### config.mk
export PLATFORM = ihp-sg13g2
export DESIGN_NAME = ex_flag_unit
export DESIGN_NICKNAME = d
export VERILOG_FILES = /design/src/rtl/flag_pkg.sv /design/src/rtl/ex_flag_unit_cond_eval.sv /design/src/rtl/ex_flag_unit.sv
export SDC_FILE = /design/constraint.sdc
export NUM_CORES = 1
export LEC_CHECK = 0
export ABC_CLOCK_PERIOD_IN_PS = 800
export BUFFER_PORTS_ARGS = -buffer_cell sg13g2_buf_1
export CORE_AREA = 25 25 88 91
export CTS_CLUSTER_DIAMETER = 60
export DETAILED_ROUTE_END_ITERATION = 8
export DIE_AREA = 0 0 113 116
export PLACE_DENSITY = 0.33
export SYNTH_ARGS = -nofsm -noshare
export SYNTH_HDL_FRONTEND = slang
export SYNTH_SLANG_ARGS = --single-unit
### constraint.sdc
create_clock -name clk -period 0.8 [get_ports clk]
set_input_delay 0.04 -clock clk [delete_from_list [all_inputs] [get_ports clk]]
set_output_delay 0.04 -clock clk [all_outputs]
set_load 0.01 [all_outputs]
### src/rtl/flag_pkg.sv
// Shared types for the EX-stage flag unit: opcodes, condition codes, flag word and flag-class helpers.
package flag_pkg;

  typedef enum logic [3:0] {
    OP_ADD    = 4'h0,
    OP_SUB    = 4'h1,
    OP_XOR    = 4'h2,
    OP_RED    = 4'h3,
    OP_SLL    = 4'h4,
    OP_SRA    = 4'h5,
    OP_ROR    = 4'h6,
    OP_PADDSB = 4'h7,
    OP_LW     = 4'h8,
    OP_SW     = 4'h9,
    OP_LLB    = 4'hA,
    OP_LHB    = 4'hB,
    OP_B      = 4'hC,
    OP_BR     = 4'hD,
    OP_PCS    = 4'hE,
    OP_HLT    = 4'hF
  } opcode_e;

  typedef enum logic [2:0] {
    CC_NEQ    = 3'b000,
    CC_EQ     = 3'b001,
    CC_GT     = 3'b010,
    CC_LT     = 3'b011,
    CC_GTE    = 3'b100,
    CC_LTE    = 3'b101,
    CC_OVFL   = 3'b110,
    CC_UNCOND = 3'b111
  } ccc_e;

  typedef struct packed {
    logic z;
    logic v;
    logic n;
  } flags_t;

  typedef enum logic [1:0] {
    FC_NONE = 2'd0,
    FC_Z    = 2'd1,
    FC_ZVN  = 2'd2
  } fclass_e;

  function automatic fclass_e flag_class(input logic [3:0] op);
    fclass_e fc;
    case (op)
      OP_ADD, OP_SUB:                 fc = FC_ZVN;
      OP_XOR, OP_SLL, OP_SRA, OP_ROR: fc = FC_Z;
      default:                        fc = FC_NONE;
    endcase
    return fc;
  endfunction

  // Z-only classes keep the current V/N; Z always comes from the saturated result.
  function automatic flags_t next_flags(input fclass_e fc, input flags_t cur,
                                        input logic [15:0] res, input logic ovfl);
    flags_t r;
    r = cur;
    if (fc != FC_NONE) r.z = (res == 16'h0000);
    if (fc == FC_ZVN) begin
      r.v = ovfl;
      r.n = res[15];
    end
    return r;
  endfunction

endpackage

### src/rtl/ex_flag_unit_cond_eval.sv
// Combinational branch-condition evaluator: condition code x flags -> taken.
module cond_eval
  import flag_pkg::*;
(
  input  logic [2:0] ccc,
  input  flags_t     f,
  output logic       taken
);

  always_comb begin
    taken = 1'b0;
    case (ccc)
      CC_NEQ:    taken = ~f.z;
      CC_EQ:     taken = f.z;
      CC_GT:     taken = ~f.z & ~f.n;
      CC_LT:     taken = f.n;
      CC_GTE:    taken = f.z | (~f.z & ~f.n);
      CC_LTE:    taken = f.n | f.z;
      CC_OVFL:   taken = f.v;
      CC_UNCOND: taken = 1'b1;
      default:   taken = 1'b0;
    endcase
  end

endmodule

### src/rtl/ex_flag_unit.sv
// EX-stage Z/V/N flag register and branch resolver.
// Build option FLAG_BYPASS_EN: branches see in-flight flags instead of stalling.
module ex_flag_unit
  import flag_pkg::*;
(
  input  logic        clk,
  input  logic        rst_n,
  input  logic        ex_valid,
  input  logic        ex_flush,
  input  logic [3:0]  ex_opcode,
  input  logic [15:0] alu_result,
  input  logic        alu_ovfl,
  input  logic        br_valid,
  input  logic [2:0]  br_ccc,
  output logic [2:0]  flags,
  output logic        br_taken,
  output logic        flag_stall
);

  fclass_e fc;
  logic    flag_we;
  flags_t  flags_q;
  flags_t  flags_nxt;
  flags_t  eval_flags;
  logic    cond_taken;
  logic    stall_int;

  assign fc        = flag_class(ex_opcode);
  assign flag_we   = ex_valid & ~ex_flush & (fc != FC_NONE);
  assign flags_nxt = next_flags(fc, flags_q, alu_result, alu_ovfl);

  always_ff @(posedge clk or negedge rst_n) begin
    if (!rst_n)       flags_q <= '0;
    else if (flag_we) flags_q <= flags_nxt;
  end

`ifdef FLAG_BYPASS_EN
  assign eval_flags = flag_we ? flags_nxt : flags_q;
  assign stall_int  = 1'b0;
`else
  assign eval_flags = flags_q;
  // Unconditional branches never read flags, so they never wait on a write.
  assign stall_int  = flag_we & br_valid & (br_ccc != CC_UNCOND);
`endif

  cond_eval u_cond_eval (
    .ccc   (br_ccc),
    .f     (eval_flags),
    .taken (cond_taken)
  );

  assign flags      = flags_q;
  assign flag_stall = rst_n & stall_int;
  assign br_taken   = rst_n & br_valid & cond_taken & ~stall_int;

endmodule
# Word-level counts from Yosys, hierarchy flattened
# Index checks and enable logic that the tools add are counted.
[op_classes]
mul = 0
order_cmp = 0
n_eq_ne = 14
n_bitwise = 15
shift = 0
n_div = 0
n_reduce_logical = 8
n_addsub = 0
muxes = 2
[ops]
columns = ["cell", "count"]
rows = [
  ["logical NOT 16 bit", 1],
  ["equality test 3 bit (second input constant)", 4],
  ["equality test 4 x 3 -> 1 bit (second input constant)", 3],
  ["bitwise AND 1 bit", 9],
  ["case mux 1 bit (8 select lines)", 1],
  ["equality test 3 x 2 -> 1 bit (second input constant)", 2],
  ["equality test 4 x 1 -> 1 bit (second input constant)", 1],
  ["equality test 4 x 2 -> 1 bit (second input constant)", 1],
  ["logical NOT 4 bit", 1],
  ["NOT 1 bit", 4],
  ["case mux 2 bit (2 select lines)", 1],
  ["AND reduction 2 bit", 2],
  ["OR reduction 4 bit", 1],
  ["equality test 3 x 1 -> 1 bit (second input constant)", 1],
  ["logical NOT 3 bit", 1],
  ["!= test 3 bit (second input constant)", 1],
  ["equality test 2 bit (second input constant)", 1],
  ["OR 1 bit", 2],
  ["nonzero test 2 bit", 1],
  ["OR reduction 2 bit", 1],
]
[word_totals]
output_inout_bits = 5
mem_bits_rw = 0
mem_bits_ro = 0
memories = 0
reg_bits = 3
input_bits = 29
word_cells = 42
latchBits = 0

# Longest topological paths before layout
# Gate-level depths: netlist of the first run.
[depth]
word_depth = 9
ltp_mapped = 4
ltp_nobuf = 4

# Cells and area by module
# A second synthesis of the first run with hierarchy kept.
[hier_totals]
hier_cells = 32
area_unflattened_um2 = 506.2
[by_module_without_submodules]
columns = ["module", "cells_per_inst", "seq_area_each_um2", "n_inst", "area_each_um2"]
rows = [
  ["ex_flag_unit", 21, 147.0, 1, 399.2],
  ["cond_eval", 11, 0.0, 1, 107.0],
]

# Worst setup path after synthesis of the first run
# OpenSTA, ideal clock, no wires.
[synth_path]
path_type = "register -> output"
start = "register flags_q, in the netlist flags[0]"
end = "output br_taken"
setup_slack_ns = 0.138
required_ns = 0.760
t_arrival_ns = 0.622
stages_incl_launch_ff = 5
cell_sequence = "dfrbpq_1 -> nand2_1 -> a22oi_1 -> nand2_1 -> a221oi_1"
[synth_between]
elab_chain_cells = 6
[synth_lines]
columns = ["element", "line_no", "source"]
rows = [
  ["from (decl)", "ex_flag_unit.sv:22", "flags_t flags_q;"],
  ["from (signal assigned)", "ex_flag_unit.sv:34", "else if (flag_we) flags_q <= flags_nxt;"],
  ["NOT 1 bit", "ex_flag_unit_cond_eval.sv:15, ex_flag_unit_cond_eval.sv:17", ""],
  ["bitwise AND 1 bit", "ex_flag_unit_cond_eval.sv:15, ex_flag_unit_cond_eval.sv:17", ""],
  ["OR 1 bit", "ex_flag_unit_cond_eval.sv:17", "CC_GTE: taken = f.z | (~f.z & ~f.n);"],
  ["case mux 1 bit (8 select lines) *", "ex_flag_unit_cond_eval.sv:12", "case (ccc)"],
  ["bitwise AND 1 bit * (2 in series)", "ex_flag_unit.sv:54", "assign br_taken = rst_n & br_valid & cond_taken & ~stall_int;"],
  ["to (decl)", "ex_flag_unit.sv:16", "output logic br_taken,"],
]
# Every way passes the cells marked *; elsewhere a longest branch is shown, timed or not.

# Final worst setup path of the first run
# Same ends and word-level chain as after synthesis.

==> impl_metrics.py, run 1 <==
metrics = {
    "status": {
        "outcome": "finished with violations",
        "violations": "setup timing",
    },
    "min_path": {
        "hold_path.class": "in -> reg",
        "hold-path-endpoint": "flags[1]",
        "min_from": "alu_ovfl",
        "whs_path_depth": 2,
    },
    "timing": {
        "drv_fanout": 0,
        "finalHoldViolations": 0,
        "setup_viol": 1,
        "final-max-slew-violation-count": 0,
        "whs_ps": 95.3,
        "rsz0062_at_grt": "yes",
        "skew_ps": 0,
        "min_period_over_period_pct": 107,
        "fin_setup_tns_ps": -58.7,
        "worst-slew-pin-transition_ps": 137,
        "min_period_ps": 859,
        "fin_ws_ps": -58.7,
        "fmax_mhz": 1160,
        "relSlewSlack_pct": 94.6,
    },
    "critical_path": {
        "worstSetupPathType": "reg -> out",
        "r2r_end": "flags[0]",
        "cp_max_fo": 4,
        "cp-start-kind": "flop",
        "crit_required_ps": 760,
        "timing.rr.start": "flags[0]",
        "rrSetupSlack_ps": 250,
        "cp.arrival_ps": 820,
        "rr_worst_depth": 3,
        "setup.worst_path.end_class": "output pin",
    },
    "global_routing": {
        "grt_start_max_net_pins": 6,
        "grt_overflow": 0,
        "grt_pass1_wl_microns": 2820,
        "antenna_found_initial": 0,
        "grt_usage_pct": 2.18,
        "grt_pass1_vias": 398,
    },
    "die": {
        "taps": 0,
        "ios": 34,
        "placementRows": 17,
        "core-area_sq_um": 4010,
        "die_x_microns": 113,
        "start_util_pct": 12.1,
        "dieArea_sq_um": 13100,
        "die_height_microns": 116,
    },
    "cts": {
        "cts_tree": "built",
        "root_buffer": "buf_2",
        "cts.htree.levels": 1,
        "cts_inserted_buffers": 3,
        "clk_pin_slew_ps": 30,
        "cts_buffer_depth": 2,
        "clk_latency_ps": 130,
        "clock-sinks": 3,
    },
    "finish": {
        "multi_input_area_sq_um": 337,
        "fillCellCount": 311,
        "num_antenna_cells": 0,
        "final_cells": 70,
        "layout-drive-gt1-share_pct": 21.4,
        "finalNetCount": 100,
        "largest_register_ff_count": 3,
        "regArea_sq_um": 151,
        "areaGrowthSynthToFinish_pct": 62.3,
    },
    "power_and_ir_drop": {
        "p_leak_uw": 0.200,
        "pwr_density_cell_nw_per_um2": 625,
        "vdd_drop_max_uv": 2490,
        "total_power_uw": 493,
    },
    "detailed_routing": {
        "wirelength_microns": 1970,
        "num_vias": 333,
        "antenna_left": 0,
        "drc_errors": 0,
        "dr_wl_metal4_microns": 0,
        "metal3_length_microns": 1260,
        "wl_metal2_microns": 713,
        "wl_per_cell_microns": 28.1,
        "first_iter_violations": 16,
        "vias_per_cell": 4.76,
        "firstDrtPassIters": 2,
    },
    "yosys": {
        "yosysSeqAreaShare_pct": 30.2,
        "postSynthAreaPerCell_sq_um": 16.2,
        "synth_cells": 30,
        "netlist.area_leader.share_pct": 30.2,
        "ys_ff_latch": 3,
        "syn_nets": 59,
        "yosysMostFrequentCell": "nand2_1",
        "ys_types": 18,
        "yosysWarningCount": 1,
        "ys.flop_type": "dfrbpq_1",
        "synthTopCellsByCount": "nand2_1 (4), dfrbpq_1 (3), mux2_1 (3), nor4_2 (3)",
        "yosys.area.top_type": "dfrbpq_1",
        "syn-cell-area_sq_um": 486,
        "synth_area_leaders": "dfrbpq_1 (30%), nor4_2 (13%), mux2_1 (11%), and4_1 (6.0%), nand2_1 (6.0%)",
    },
    "placed_design": {
        "dp_cells": 63,
        "gp_congestion": 0.532,
        "io_buffers": 33,
        "post-dp-hpwl_microns": 1830,
    },
    "flow_run": {
        "drv_cap": 0,
    },
}
## what timing repair did
action / in CTS / in global routing
hold buffers: 0 / 0
setup buffers: 2 / 1
gates cloned: 0 / 0
pin swaps: 2 / 3
setup endpoints to repair: 1 / 1
resized for setup: 3 / 1
## cell type report
class / count / share of cell area, %
multi-input cells: 26 / 42.8
repair buffers: 36 / 33.3
flip-flops and latches: 3 / 19.1
clock buffers: 3 / 3.45
clock inverters: 1 / 0.690
inverters: 1 / 0.690
## where the power goes
group,switching (uW),internal [uW]
registers,12.4,235
logic,56.2,67.9
clock network,44.7,76.7
## layer usage
layer   part of all wire, %  up-vias  track usage (%)
Metal4                    0        0                0
Metal3                   64        0             4.98
Metal1                    -      197                -
Metal5                    0        -                0
Metal2                   36      136             3.52
## per-stage QoR
step	area, sq um	setup slack (ps)	utilization, %
after global routing	789	-132	19.7
final	789	-58.7	19.7
after global placement	726	67.0	18.1
after floorplan	486	138	-
after detailed placement	726	49.8	18.1
after CTS	778	-52.1	19.4
## logic make-up after synthesis
kind of cell           Yosys count  synth area share (%)
AND/OR/NAND/NOR                 19                  47.4
AO/OA/AOI/OAI                    4                  10.1
multiplexers                     3                  11.2
flip-flops                       3                  30.2
buffers and inverters            1                  1.12
## layout by cell type, fill, tap and decap left out, types with 2 or more instances in the layout
master,count
and4_1,2
nand2_1,3
inv_1,2
mux2_1,3
buf_1,35
nor4_2,3
nor2_2,2
nand3_1,2
nand2_2,2
buf_2,4
dfrbpq_2,2
## worst max path at each step
stage / end / start / slack (ps) / cells past startpoint
2_1_floorplan: br_taken / flags[0] / 140 / 4
3_3_place_gp: br_taken / flags[0] / 70 / 5
3_5_place_dp: br_taken / flags[0] / 50 / 5
4_1_cts: br_taken / flags[0] / -50 / 5
5_1_grt: br_taken / flags[0] / -130 / 5
6_report: br_taken / flags[0] / -60 / 5
## worst max-delay path, cell delays in order (launching register included)
cell      delay [ps]
dfrbpq_2         200
nand2_2           60
a22oi_1           90
nand2_1           60
a221oi_1         150
buf_2            130
Power figures use the tool's default switching activity.
==> inputs of run 2 (changes only) <==
==> constraint.sdc (replaced) <==
create_clock -name clk -period 0.8 [get_ports clk]
set_input_delay 0.2 -clock clk [delete_from_list [all_inputs] [get_ports clk]]
set_output_delay 0.2 -clock clk [all_outputs]
set_load 0.01 [all_outputs]
==> impl_metrics.py, run 2 (synthesis results as in run 1) <==
metrics = {
    "min_path": {
        "min_from": "alu_ovfl",
        "whs_path_depth": 2,
        "hold-path-endpoint": "flags[1]",
        "hold_path.class": "in -> reg",
    },
    "finish": {
        "layout_commonest_cell": "buf_1",
        "post-route-util_pct": 22.6,
        "final_cell_mix": "buf_1 (40), buf_2 (6), nand2_1 (3), mux2_1 (3), nor4_2 (3)",
        "fillCellCount": 303,
        "largest_register_ff_count": 3,
        "areaGrowthSynthToFinish_pct": 86.2,
        "layout-drive-gt1-share_pct": 25.0,
        "num_antenna_cells": 0,
        "finalNetCount": 110,
    },
    "placed_design": {
        "io_buffers": 33,
        "gp_congestion": 0.528,
        "post-dp-hpwl_microns": 1900,
        "dp_slack_ps": -211,
    },
    "global_routing": {
        "grt_usage_pct": 2.30,
        "grt_pass1_wl_microns": 3120,
        "grt_pass1_vias": 455,
        "grt_overflow": 0,
        "grt_start_max_net_pins": 6,
        "antenna_found_initial": 0,
    },
    "power_and_ir_drop": {
        "p_switching_uw": 119,
        "seqPwrFrac_pct": 47.5,
        "total_power_uw": 518,
        "pwr-share-comb_pct": 28.8,
        "intPower_uw": 399,
        "vdd_drop_max_uv": 2970,
        "netSwitchingFraction_pct": 23.0,
        "p_leak_uw": 0.195,
        "p_clk_share_pct": 23.7,
        "pwr_density_cell_nw_per_um2": 572,
    },
    "cts": {
        "cts_tree": "built",
        "cts.htree.levels": 1,
        "clock-sinks": 3,
        "clk_pin_slew_ps": 30,
        "cts_inserted_buffers": 3,
        "clk_latency_ps": 130,
        "root_buffer": "buf_2",
        "hold_buffers": 0,
        "cts_buffer_depth": 2,
    },
    "detailed_routing": {
        "wl_per_cell_microns": 26.1,
        "drc_errors": 0,
        "wirelength_microns": 2090,
        "first_iter_violations": 21,
        "firstDrtPassIters": 4,
        "num_vias": 401,
        "vias_per_cell": 5.01,
        "antenna_left": 0,
    },
    "critical_path": {
        "cp.arrival_ps": 820,
        "crit_required_ps": 600,
        "timing.rr.start": "flags[0]",
        "rrSetupSlack_ps": 310,
        "cp_max_fo": 4,
        "cp-start-kind": "flop",
        "setup.worst_path.end_class": "output pin",
        "worstSetupPathType": "reg -> out",
        "rr_worst_depth": 2,
        "r2r_end": "flags[0]",
    },
    "die": {
        "placementRows": 17,
        "die_x_microns": 113,
        "ios": 34,
        "start_util_pct": 12.1,
        "core-area_sq_um": 4010,
        "taps": 0,
        "die_height_microns": 116,
        "dieArea_sq_um": 13100,
    },
    "status": {
        "violations": "setup timing",
        "outcome": "finished with violations",
    },
    "timing": {
        "setup_viol": 2,
        "fin_setup_tns_ps": -322,
        "whs_ps": 255,
        "min_period_over_period_pct": 127,
        "relSlewSlack_pct": 94.7,
        "fmax_mhz": 985,
        "final-max-slew-violation-count": 0,
        "min_period_ps": 1020,
        "finalHoldViolations": 0,
        "skew_ps": 0,
        "rsz0062_at_grt": "yes",
        "drv_fanout": 0,
        "worst-slew-pin-transition_ps": 132,
        "fin_ws_ps": -215,
    },
    "flow_run": {
        "drv_cap": 0,
    },
}
[run 2: cell types whose count changed in the layout (fill, tap and decap cells not counted)]
cell	change
buf_4	+1
buf_8	+2
buf_1	+5
buf_2	+2
[run 2: final cells by class]
| cell class | instances | area, sq um | area share, % |
|---|---|---|---|
| clock buffer | 3 | 27.2 | 3.01 |
| multi-input combinational | 26 | 337 | 37.3 |
| timing repair buffer | 46 | 379 | 41.9 |
| inverter | 1 | 5.44 | 0.601 |
| sequential | 3 | 151 | 16.6 |
| clock inverter | 1 | 5.44 | 0.601 |
[run 2: power by group through the flow]
stage | Clock, uW | Combinational (uW) | Sequential, uW
floorplan | 0 | 42.3 | 252
global placement | 0 | 131 | 248
detailed placement | 0 | 133 | 247
CTS | 128 | 141 | 246
global route | 135 | 170 | 249
finish | 123 | 149 | 246
[run 2: worst max-delay path by stage]
stage | start | endpoint | slack, ps | cells after the start
6_report | flags[0] | br_taken | -220 | 5
5_1_grt | flags[0] | br_taken | -270 | 5
4_1_cts | flags[0] | br_taken | -220 | 5
3_5_place_dp | br_ccc[2] | br_taken | -210 | 6
3_3_place_gp | br_ccc[2] | br_taken | -200 | 5
2_1_floorplan | br_ccc[2] | br_taken | 20 | 4
[run 2: worst max-delay path, cell delays in order (launching register included)]
cell and delay (ps):
dfrbpq_2 200, nor2_2 60, nand3b_1 80, nand3_1 70
a221oi_1 150, buf_2 130
[run 2: stage by stage]
stage | area [sq um] | instances
2_1_floorplan | 488 | 30
3_3_place_gp | 800 | 73
3_5_place_dp | 800 | 73
4_1_cts | 858 | 79
5_1_grt | 905 | 80
6_report | 905 | 80
[run 2: timing repair]
item                       4_1_cts  5_1_grt
pin swaps                        6        0
setup endpoints to repair        2        3
setup buffers                    2        1
gates resized for setup          5        6
[run 2: metal layers]
layer	global-route usage, %	wire (microns)
Metal2	4.22	832
Metal3	4.87	1250
Metal4	0	8
Metal5	0	0
==> inputs of run 3 (changes only) <==
--- a/config.mk
+++ b/config.mk
@@ -7,11 +7,13 @@
 export LEC_CHECK = 0
 export ABC_CLOCK_PERIOD_IN_PS = 800
 export BUFFER_PORTS_ARGS = -buffer_cell sg13g2_buf_1
-export CORE_AREA = 25 25 88 91
+export CELL_PAD_IN_SITES_DETAIL_PLACEMENT = 1
+export CELL_PAD_IN_SITES_GLOBAL_PLACEMENT = 1
+export CORE_AREA = 18 18 81 84
 export CTS_CLUSTER_DIAMETER = 60
 export DETAILED_ROUTE_END_ITERATION = 8
-export DIE_AREA = 0 0 113 116
-export PLACE_DENSITY = 0.33
+export DIE_AREA = 0 0 99 102
+export PLACE_DENSITY = 0.45
 export SYNTH_ARGS = -nofsm -noshare
 export SYNTH_HDL_FRONTEND = slang
 export SYNTH_SLANG_ARGS = --single-unit
==> impl_metrics.py, run 3 (synthesis results as in run 1) <==
metrics = {
    "global_routing": {
        "grtUsagemetal4_pct": 0,
        "grt_pass1_wl_microns": 2860,
        "use_metal2_pct": 5.12,
        "grt_busiest_layer": "Metal3",
        "grt_use_metal3_pct": 5.98,
        "antenna_found_initial": 0,
        "grt_overflow": 0,
        "grt_start_max_net_pins": 6,
        "grt_usage_pct": 2.82,
        "grt_pass1_vias": 482,
    },
    "critical_path": {
        "cp_slowest_cell": "dfrbpq_2",
        "cp.arrival_ps": 790,
        "setup.worst_path.end_class": "output pin",
        "crit_family": "simple AND/OR/NAND/NOR gates",
        "crit_required_ps": 600,
        "cp_max_fo": 3,
        "cp_slowest_stage_delay_ps": 190,
        "worstSetupPathType": "reg -> out",
        "crit_chain": "nor2_2 -> nand3b_1 -> nand3_1 -> a221oi_1 -> buf_2",
        "crit_buf_inv": 1,
        "cp-start-kind": "flop",
    },
    "cts": {
        "clk_pin_slew_ps": 30,
        "cts_inserted_buffers": 3,
        "cts.htree.levels": 1,
        "clock-sinks": 3,
        "cts_tree": "built",
        "cts_buffer_depth": 2,
        "clk_latency_ps": 130,
        "root_buffer": "buf_2",
        "hold_buffers": 0,
    },
    "detailed_routing": {
        "vias_per_cell": 4.72,
        "drc_errors": 0,
        "wl_per_cell_microns": 23.8,
        "wl_metal2_microns": 770,
        "num_vias": 359,
        "firstDrtPassIters": 2,
        "dr_wl_metal4_microns": 0,
        "wirelength_microns": 1810,
        "first_iter_violations": 3,
        "metal3_length_microns": 1040,
        "antenna_left": 0,
    },
    "power_and_ir_drop": {
        "p_leak_uw": 0.191,
        "pwr_density_cell_nw_per_um2": 580,
        "vdd_drop_max_uv": 2430,
    },
    "die": {
        "ios": 34,
        "start_util_pct": 12.1,
        "taps": 0,
        "placementRows": 17,
        "die_height_microns": 102,
        "core-area_sq_um": 4010,
        "dieArea_sq_um": 10100,
        "die_x_microns": 99,
    },
    "placed_design": {
        "place_area_sq_um": 786,
        "post-dp-hpwl_microns": 1700,
        "io_buffers": 33,
        "gp_congestion": 0.550,
    },
    "finish": {
        "finalNetCount": 106,
        "areaGrowthSynthToFinish_pct": 80.6,
        "fillCellCount": 324,
        "largest_register_ff_count": 3,
        "finalInstanceArea_sq_um": 878,
        "num_antenna_cells": 0,
        "final_cell_mix": "buf_1 (36), buf_2 (8), nand2_1 (3), mux2_1 (3), nor4_2 (3)",
        "layout-drive-gt1-share_pct": 26.3,
        "layout_commonest_cell": "buf_1",
    },
    "timing": {
        "relSlewSlack_pct": 94.2,
        "drv_fanout": 0,
        "fmax_mhz": 1010,
        "finalHoldViolations": 0,
        "min_period_ps": 988,
        "skew_ps": 0,
        "min_period_over_period_pct": 123,
        "final-max-slew-violation-count": 0,
        "setup_viol": 2,
        "fin_ws_ps": -188,
        "worst-slew-pin-transition_ps": 146,
        "whs_ps": 253,
        "rsz0062_at_grt": "yes",
    },
    "status": {
        "violations": "setup timing",
        "outcome": "finished with violations",
    },
    "min_path": {
        "hold_path.class": "in -> reg",
    },
    "flow_run": {
        "drv_cap": 0,
    },
}
==> run 3: report_power, final <==
group / total (uW) / switching [uW] / internal (uW)
combinational: 140 / 59.9 / 80.2
sequential: 246 / 10.8 / 235
clock: 123 / 46.5 / 76.7
total: 509 / 117 / 392
==> run 3: per-stage QoR <==
step	cells	util, %	worst slack (ps)	TNS, ps	total power (uW)
6_report	76	21.9	-188	-277	509
5_1_grt	76	21.9	-282	-424	550
4_1_cts	77	21.0	-217	-341	510
3_5_place_dp	71	19.6	-215	-528	376
3_3_place_gp	71	19.6	-195	-470	376
2_1_floorplan	30	-	20.7	0	295
==> run 3: cell type report <==
type                       count  area [sq um]  area share, %
timing repair buffer          42           352           40.1
multi-input combinational     26           337           38.4
sequential                     3           151           17.1
clock buffer                   3          27.2           3.10
clock inverter                 1          5.44          0.620
inverter                       1          5.44          0.620
==> run 3: routing by layer <==
| layer | up-vias | part of all wire [%] |
|---|---|---|
| Metal1 | 211 | - |
| Metal2 | 148 | 43 |
| Metal3 | 0 | 57 |
| Metal4 | 0 | 0 |
| Metal5 | - | 0 |
==> run 3: worst register-to-register path: stages, from the launching register on <==
cell and delay [ps]:
dfrbpq_2 190, buf_1 80, mux2_1 110
==> run 3: final timing paths <==
kind                       startpoint  endpoint  slack [ps]  depth (start not counted)
min in group asynchronous       rst_n  flags[2]         380                          2
max in group asynchronous       rst_n  flags[1]         400                          2
max reg2reg                  flags[0]  flags[0]         310                          2
min                          alu_ovfl  flags[1]         250                          2
min reg2reg                  flags[1]  flags[1]         390                          2
max                          flags[0]  br_taken        -190                          5
==> run 3: what timing repair did <==
action | in CTS | in global routing
pin swaps | 5 | 2
endpoints found under the setup margin | 2 | 5
hold endpoints to repair | 0 | 0
resized for setup | 3 | 7
setup buffers | 2 | 1
